File: src/rtl/seq_match_fsm.sv
// Programmable N-bit serial sequence detector (Moore) with overlap control and a saturating match counter.
// Latency: q rises one cycle after the completing bit is presented; history/filled/match_count update on the same edge.
// No backpressure: every cycle with valid=1 consumes x; clear restarts the detector and wins over valid.
module seq_match_fsm #(
    parameter int N     = 4,
    parameter int CNT_W = 8
) (
    input  logic             clock,
    input  logic             reset,
    input  logic             x,
    input  logic             valid,
    input  logic             clear,
    input  logic             overlap,
    input  logic [N-1:0]     pattern,
    output logic             q,
    output logic [N-1:0]     history,
    output logic             filled,
    output logic [CNT_W-1:0] match_count
);

    localparam int FW = $clog2(N + 1);
    localparam logic [FW-1:0] FILL_FULL = FW'(N);

    typedef enum logic [1:0] {
        S_FILL = 2'd0,
        S_RUN  = 2'd1,
        S_HIT  = 2'd2
    } state_t;

    state_t         state;
    logic [FW-1:0]  fill;
    logic [N-1:0]   h_next;
    logic [FW-1:0]  fill_next;
    logic           hit;
    logic           state_legal;
    logic           enter_hit;

    // Candidate shift result and match decision for this cycle's sample.
    always_comb begin
        h_next      = {history[N-2:0], x};
        fill_next   = (fill == FILL_FULL) ? fill : fill + FW'(1);
        hit         = valid && (fill_next == FILL_FULL) && (h_next == pattern);
        state_legal = (state == S_FILL) || (state == S_RUN) || (state == S_HIT);
        // An illegal encoding recovers to FILL and never produces a match.
        enter_hit   = hit && state_legal;
    end

    assign filled = (fill == FILL_FULL);

    // Detector FSM with registered match flag, history, fill and counter.
    always_ff @(posedge clock or negedge reset) begin
        if (!reset) begin
            state       <= S_FILL;
            q           <= 1'b0;
            history     <= '0;
            fill        <= '0;
            match_count <= '0;
        end else if (clear) begin
            state       <= S_FILL;
            q           <= 1'b0;
            history     <= '0;
            fill        <= '0;
            match_count <= '0;
        end else begin
            if (valid) begin
                history <= h_next;
                fill    <= fill_next;
            end

            case (state)
                S_FILL: begin
                    if (hit)
                        state <= S_HIT;
                    else if (valid && (fill_next == FILL_FULL))
                        state <= S_RUN;
                end
                S_RUN: begin
                    if (hit)
                        state <= S_HIT;
                end
                S_HIT: begin
                    if (hit)
                        state <= S_HIT;
                    else
                        state <= overlap ? S_RUN : S_FILL;
                end
                default: state <= S_FILL;
            endcase

            q <= enter_hit;

            if (enter_hit) begin
                if (match_count != '1)
                    match_count <= match_count + CNT_W'(1);
                // Without overlap the matched samples are consumed, so the
                // next match must be built from N fresh samples.
                if (!overlap) begin
                    history <= '0;
                    fill    <= '0;
                end
            end
        end
    end

endmodule

File: config.mk
export PLATFORM = ihp-sg13g2
export DESIGN_NAME = seq_match_fsm
export DESIGN_NICKNAME = d
export VERILOG_FILES = /design/src/rtl/seq_match_fsm.sv
export SDC_FILE = /design/constraint.sdc
export NUM_CORES = 1
export LEC_CHECK = 0
export ABC_CLOCK_PERIOD_IN_PS = 1300
export BUFFER_PORTS_ARGS = -buffer_cell sg13g2_buf_2
export CORE_AREA = 25 25 88 91
export DETAILED_ROUTE_END_ITERATION = 10
export DIE_AREA = 0 0 113 116
export PLACE_DENSITY = 0.66
export SLEW_MARGIN = 20
export SYNTH_ARGS = -nofsm -noshare
export SYNTH_HDL_FRONTEND = slang
export SYNTH_SLANG_ARGS = --single-unit
File: constraint.sdc
create_clock -name clock -period 1.3 [get_ports clock]
set_input_delay 0.13 -clock clock [delete_from_list [all_inputs] [get_ports clock]]
set_output_delay 0.13 -clock clock [all_outputs]
set_load 0.01 [all_outputs]
==> results.md, run 1 <==
- Vias: between 700 and 800
- Final Hold Vio Count: 0
- Post-synthesis sequential area ratio: 0.532
- Req. time, crit path: approximately 1.4 ns
- CTS tree: done
- Net Sw Frac: 0.151
- Largest cells by area after synthesis: dfrbpq_1 (53%), a21oi_1 (7.1%), xnor2_1 (6.1%)
- TritonCTS Buffers: 5
- Root Buffer: buf_2
- Largest net degree at the start of global routing: 9
- Tap Count: 0
- Clock Power Share: 0.195
- Worst reg-to-reg setup slack: about 0.14 ns
- Clock Sinks: 18
- RSZ-0062 raised after global routing: no
- Area delta synth->final: 19.3%
- Synth top area share: 0.532
- Power share of the sequential group: 0.750
- Net Sw Power: ~0.15 mW
- GRT Overall Usage: 0.0338
- Final min period: 1.16 ns
- Rel. slew slack: 0.910
- Post-Syn Instances: 98
- Internal Pwr Total: around 0.86 mW
- Residual DRC count: 0
- Final setup violating endpoints: 0
- Final setup TNS: 0 ns
- Hold Crit Class: input pin to async pin
- FF+latch count, synth: 18
- Area leader, netlist: dfrbpq_1
- Syn_nets: between 100 and 150
- Placed wire-length estimate: 2.50 mm
- R2r startpoint: fill[0]
- Wire length per cell: around 23 um
- CP arrival: between 1 and 1.5 ns
- Crit. End Element: register
- Sum of routed wire segments on Metal2: around 1.7 mm
- Core ar.: approximately 0.004 mm^2
- Share of cells above drive strength 1: 0.231
- Final WL: 3.09 mm
- Mean Syn Cell Area: 16.9 um^2
- # rows: 17
- Mapped Area: ~0.0017 mm^2
- Wire length on Metal4: 21 um
- # nets final: around 140
- H-tree Lvls: 2
- Die Wd: 113 um
- Drt pass-1 iters: 3
- Die extent in y: 116 um
- First-pass GRT wire length: 4.78 mm
- Worst r2r dst: match_count[5]
- Worst slack, placed: between 0.06 and 0.07 ns
- Starting Density: 0.413
- PortBufs: 23
- Clk buf depth: 2
- Max frequency: 859 MHz
- Initial antenna violation count: 0
- Post-route insts no fill: roughly 130
- Power density cells: 515 mW/mm^2
- Maximum vdd drop: around 0.0043 V
- Setup Crit Path Kind: register to register
- DR WL Metal3: 1.39 mm
- Final RePlAce weighted congestion: around 0.53
- Final Max Tran Viols: 0
- Worst Max-Slew Pin Slew: 0.226 ns
- Startpoint Class: register
- Clock Latency Late Sink: roughly 0.19 ns
- Leak pwr: around 130 nW
- Period utilization: 0.896
- R2R cell count: 6
- Status: finished, final reports clean
- Vias per cell: between 5 and 6
- Dpl cells: around 130
- Max Fanout on Critical Path: 4
- Ant diodes: 0
- Global route overflow: 0
- Comb pwr share: 0.055
- Max-fanout violation count: 0
- Die Area: roughly 0.013 mm^2
- Final Skew: roughly 0.0048 ns
- Number of global-route vias before repair: 798
- Unique masters post-synth: 24
- Max Cap Viol: 0
- Synth warn: 1
- Final WS setup: approximately 0.14 ns
- Antenna Nets Post-Route: 0
- DRT iter0 DRCs: 46
- Cts hold-fix bufs: 0
- Top FF cell, synth: dfrbpq_1
- # IOs: 24
- Clock transition at path regs: ~0.050 ns
## cell usage after synthesis (2+ instances only)
cell type and number:
a21oi_1 13, and2_1 3, buf_1 2, dfrbpq_1 18, inv_1 5, nand2_1 3, nand3_1 2, nand3b_1 2
nand4_1 3, nor2_1 13, nor2b_1 7, nor3_1 2, nor4_1 3, o21ai_1 5, or3_1 2, xnor2_1 7
## worst max-delay path, cell delays in order, from the launching register on
cell      delay, ns
dfrbpq_1       0.22
and3_1         0.15
a22oi_1        0.10
or4_1          0.26
buf_1          0.10
or3_1          0.13
a21oi_1        0.08
## timing repair
action / in CTS / in global routing
setup buffers: 0 / 2
resized for setup: 0 / 1
setup endpoints to repair: 0 / 5
hold endpoints to repair: 0 / 0
## power by group through the flow
stage,sequential [mW],clock (mW),combinational [mW]
5_1_grt,0.762,0.228,0.0625
6_report,0.763,0.198,0.0556
3_5_place_dp,0.775,0,0.0561
4_1_cts,0.763,0.206,0.0564
3_3_place_gp,0.775,0,0.0555
2_1_floorplan,0.775,0,0.0272
## metal layers
metal,global-route usage,up-vias,share of wire
Metal5,0,-,0
Metal4,0,0,0.0068
Metal3,0.0568,8,0.45
Metal2,0.0805,340,0.54
Metal1,-,423,-
## final cells by class
class	count	area, um^2
Fill cell	248	2030
Sequential cell	18	882
Multi-Input combinational cell	72	729
Timing Repair Buffer	32	281
Clock buffer	5	45.4
Inverter	5	27.2
Clock inverter	2	10.9
## registers in the layout, indices dropped and copies added (netlist names)
signal       count
q                1
fill             3
state            2
history          4
match_count      8
## stage by stage
| step | hold slack (ns) | instance area (um^2) | utilization | total power, mW |
|---|---|---|---|---|
| final | 0.116 | 1980 | 0.493 | 1.02 |
| after global placement | 0.299 | 1890 | 0.472 | 0.830 |
| after global routing | 0.109 | 1980 | 0.493 | 1.05 |
| after floorplan | 0.191 | 1660 | - | 0.803 |
| after CTS | 0.111 | 1950 | 0.486 | 1.03 |
| after detailed placement | 0.301 | 1890 | 0.472 | 0.831 |
## layout by cell type (no fill, tap or decap), types with 2 or more instances in the layout
| master | netlist | routed |
|---|---|---|
| nand2_1 | 3 | 3 |
| nand3b_1 | 2 | 2 |
| nand4_1 | 3 | 3 |
| nor2b_1 | 7 | 7 |
| inv_1 | 5 | 7 |
| o21ai_1 | 5 | 5 |
| nor4_1 | 3 | 2 |
| nor2_1 | 13 | 13 |
| nor3_1 | 2 | 2 |
| nand3_1 | 2 | 2 |
| and2_1 | 3 | 3 |
| xnor2_1 | 7 | 7 |
| buf_2 | 0 | 28 |
| or3_1 | 2 | 2 |
| buf_1 | 2 | 8 |
| dfrbpq_1 | 18 | 18 |
| a21oi_1 | 13 | 13 |
## worst max path at each step
stage / start / end / slack [ns] / cells past startpoint
finish: fill[0] / match_count[5] / 0.14 / 6
global route: history[2] / match_count[4] / 0.03 / 6
CTS: history[2] / match_count[3] / 0.04 / 6
detailed placement: history[2] / match_count[3] / 0.07 / 6
global placement: history[2] / match_count[3] / 0.11 / 6
floorplan: history[2] / match_count[3] / 0.12 / 6
## cell families (layout without fill, tap and decap cells)
family          count (synthesis)  after routing  share of synthesized area
simple gates                   44             44                      0.251
compound gates                 20             20                      0.113
flops                          18             18                      0.532
xor+xnor                        8              8                     0.0701
buf+inv                         8             44                     0.0340
No activity file was read; power rests on OpenSTA's default activity.
==> run 2: changes to the inputs <==
--- a/config.mk
+++ b/config.mk
@@ -5,9 +5,10 @@
 export SDC_FILE = /design/constraint.sdc
 export NUM_CORES = 1
 export LEC_CHECK = 0
-export ABC_CLOCK_PERIOD_IN_PS = 1300
+export ABC_CLOCK_PERIOD_IN_PS = 1100
 export BUFFER_PORTS_ARGS = -buffer_cell sg13g2_buf_2
 export CORE_AREA = 25 25 88 91
+export CTS_CLUSTER_SIZE = 4
 export DETAILED_ROUTE_END_ITERATION = 10
 export DIE_AREA = 0 0 113 116
 export PLACE_DENSITY = 0.66
==> constraint.sdc (replaced) <==
create_clock -name clock -period 1.1 [get_ports clock]
set_input_delay 0.11 -clock clock [delete_from_list [all_inputs] [get_ports clock]]
set_output_delay 0.11 -clock clock [all_outputs]
set_load 0.01 [all_outputs]
==> run 2 against run 1 <==
Against the previous run:
- the flow now finishes with violations (negative setup slack)
- core utilization increased by 3.4 points
- global-route usage increased by 0.45 points
- combinational power increased by 40%
- highest routed layer unchanged
- critical endpoint is now match_count[4]
- sequential power increased by 18%
- critical path depth unchanged
==> results.md, run 2 (synthesis gave the netlist of run 1 again) <==
- Status: finished, violations left
- Failing checks: negative setup slack
- GRT Overall Usage: 0.0383 (+0.00446)
- Drt pass-1 iters: 4 (+1)
- Rel. slew slack: 0.907 (-0.00253)
- # IOs: 24 (unchanged)
- Placed wire-length estimate: 2.64 mm (+5.8%)
- Startpoint Class: register
- Max Cap Viol: 0 (unchanged)
- Clock transition at path regs: 0.06 ns (about the same)
- Hold Crit Class: input pin to register
- Initial antenna violation count: 0 (unchanged)
- Final setup violating endpoints: 2 (+2)
- # nets final: 160 (+11%)
- DRT iter0 DRCs: 85 (+85%)
- Max Fanout on Critical Path: 4 (unchanged)
- Clk buf depth: 2 (unchanged)
- R2R cell count: 6 (unchanged)
- Final RePlAce weighted congestion: 0.502 (-4.7%)
- Worst reg-to-reg setup slack: -0.008 ns (-0.14 ns)
- Reg with most FFs: match_count
- Wire length on Metal4: 70 um (+230%)
- Max frequency: 902 MHz (+5.1%)
- Die Area: 0.0131 mm^2 (unchanged)
- Die Wd: 113 um (unchanged)
- Largest net degree at the start of global routing: 9 (unchanged)
- Final WS setup: -0.00842 ns (-0.144 ns)
- Die extent in y: 116 um (unchanged)
- Clock Latency Late Sink: 0.20 ns (about the same)
- # rows: 17 (unchanged)
- Area delta synth->final: 27.5%
- Leak pwr: 123 nW (-6.0%)
- Residual DRC count: 0 (unchanged)
- Global route overflow: 0 (unchanged)
- Final Skew: 0.0117 ns (+0.00691 ns)
- Min-delay src: clear
- Period utilization: 1.01 (+0.112)
- Tap Count: 0 (unchanged)
- DR WL Metal3: 1.46 mm (+5.2%)
- Filler instances: 255 (+2.8%)
- Maximum vdd drop: 0.00300 V (-30%)
- Clock Sinks: 18 (unchanged)
- Final min period: 1.11 ns (-0.0560 ns)
- R2r startpoint: history[2]
- Req. time, crit path: 1.16 ns (-0.21 ns)
- Wire length per cell: 23.1 um (about the same)
- FF+latch area: 889 um^2 (+0.82%)
- Hold EP: fill[1]
- PortBufs: 23 (unchanged)
- Final WL: 3.48 mm (+13%)
- Final Hold Vio Count: 0 (unchanged)
- Number of global-route vias before repair: 841 (+5.4%)
- Root Buffer: buf_2
- Worst Hold Depth: 2
- Worst r2r dst: match_count[4]
- Cts hold-fix bufs: 0 (unchanged)
- Worst slack, placed: -0.0789 ns (-0.146 ns)
- Max reg flops: 8 (unchanged)
- Biggest regs: match_count (8), history (4), fill (3)
- Crit. End Element: register
- Commonest cells after routing, fill and taps aside: buf_2 (32), buf_1 (22), dfrbpq_1 (14)
- Commonest non-fill, non-tap cell in the layout: buf_2
- First-pass GRT wire length: 5.31 mm (+11%)
- Vias: 846 (+9.7%)
- Final instance area: 0.00211 mm^2 (+6.9%)
- Setup Crit Path Kind: register to register
- TritonCTS Buffers: 5 (unchanged)
- H-tree Lvls: 2 (unchanged)
- Starting Density: 0.413 (unchanged)
- Vias per cell: 5.60 (-2.6%)
- CTS tree: done
- Final Max Tran Viols: 0 (unchanged)
- Share of cells above drive strength 1: 0.265 (+0.0336)
- Ant diodes: 0 (unchanged)
- RSZ-0062 raised after global routing: yes
- Sum of routed wire segments on Metal2: 1.95 mm (+16%)
- Core ar.: 0.00401 mm^2 (unchanged)
- Area after DPL: 0.00198 mm^2 (+4.6%)
- CP arrival: 1.17 ns (-0.06 ns)
- Multi-input logic area: 735 um^2 (+0.75%)
- Antenna Nets Post-Route: 0 (unchanged)
- Worst Max-Slew Pin Slew: 0.232 ns (+0.00635 ns)
- Power density cells: 585 mW/mm^2 (+14%)
- Max-fanout violation count: 0 (unchanged)
run 2: layer usage:
layer	GRT usage	share of wire
Metal5	0	0
Metal2	0.0967	0.56
Metal4	0	0.020
Metal3	0.0599	0.42
run 2: layout make-up:
class,instances,area share
clock buffers,6,0.0249
clock inverters,2,0.00515
inverters,5,0.0129
multi-input cells,72,0.348
flip-flops and latches,18,0.421
repair buffers,48,0.188
run 2: report_power, final:
part | switching (mW) | total, mW | internal [mW]
Clock | 0.150 | 0.256 | 0.106
Combinational | 0.0415 | 0.0778 | 0.0363
Sequential | 0.00516 | 0.902 | 0.896
run 2: through the flow:
| step | power (mW) | std cells | util | hold slack [ns] | TNS [ns] |
|---|---|---|---|---|---|
| 2_1_floorplan | 0.951 | 98 | - | 0.171 | -0.0215 |
| 3_3_place_gp | 0.988 | 137 | 0.494 | 0.298 | -0.0808 |
| 3_5_place_dp | 0.990 | 137 | 0.494 | 0.300 | -0.163 |
| 4_1_cts | 1.24 | 147 | 0.517 | 0.0826 | -0.100 |
| 5_1_grt | 1.29 | 151 | 0.527 | 0.0683 | -0.740 |
| 6_report | 1.24 | 151 | 0.527 | 0.0849 | -0.0143 |
run 2: what timing repair did:
| action | in CTS | in global routing |
|---|---|---|
| setup endpoints to repair | 7 | 13 |
| resized for setup | 2 | 5 |
| pin swaps | 1 | 5 |
| setup buffers | 2 | 4 |
run 2: worst max-delay path, cell delays in order, from the launching register on:
cell and delay, ns:
dfrbpq_2 0.20, xnor2_1 0.09, nand4_1 0.16, or4_1 0.23, buf_2 0.11, nand3b_1 0.10, a21oi_1 0.09
run 2: worst max-delay path by stage:
stage	slack, ns	from	end
after CTS	-0.03	history[2]	match_count[4]
after detailed placement	-0.08	history[0]	match_count[6]
after floorplan	-0.01	history[0]	match_count[3]
after global routing	-0.13	history[0]	match_count[4]
after global placement	-0.05	history[0]	match_count[6]
final	-0.008	history[2]	match_count[4]
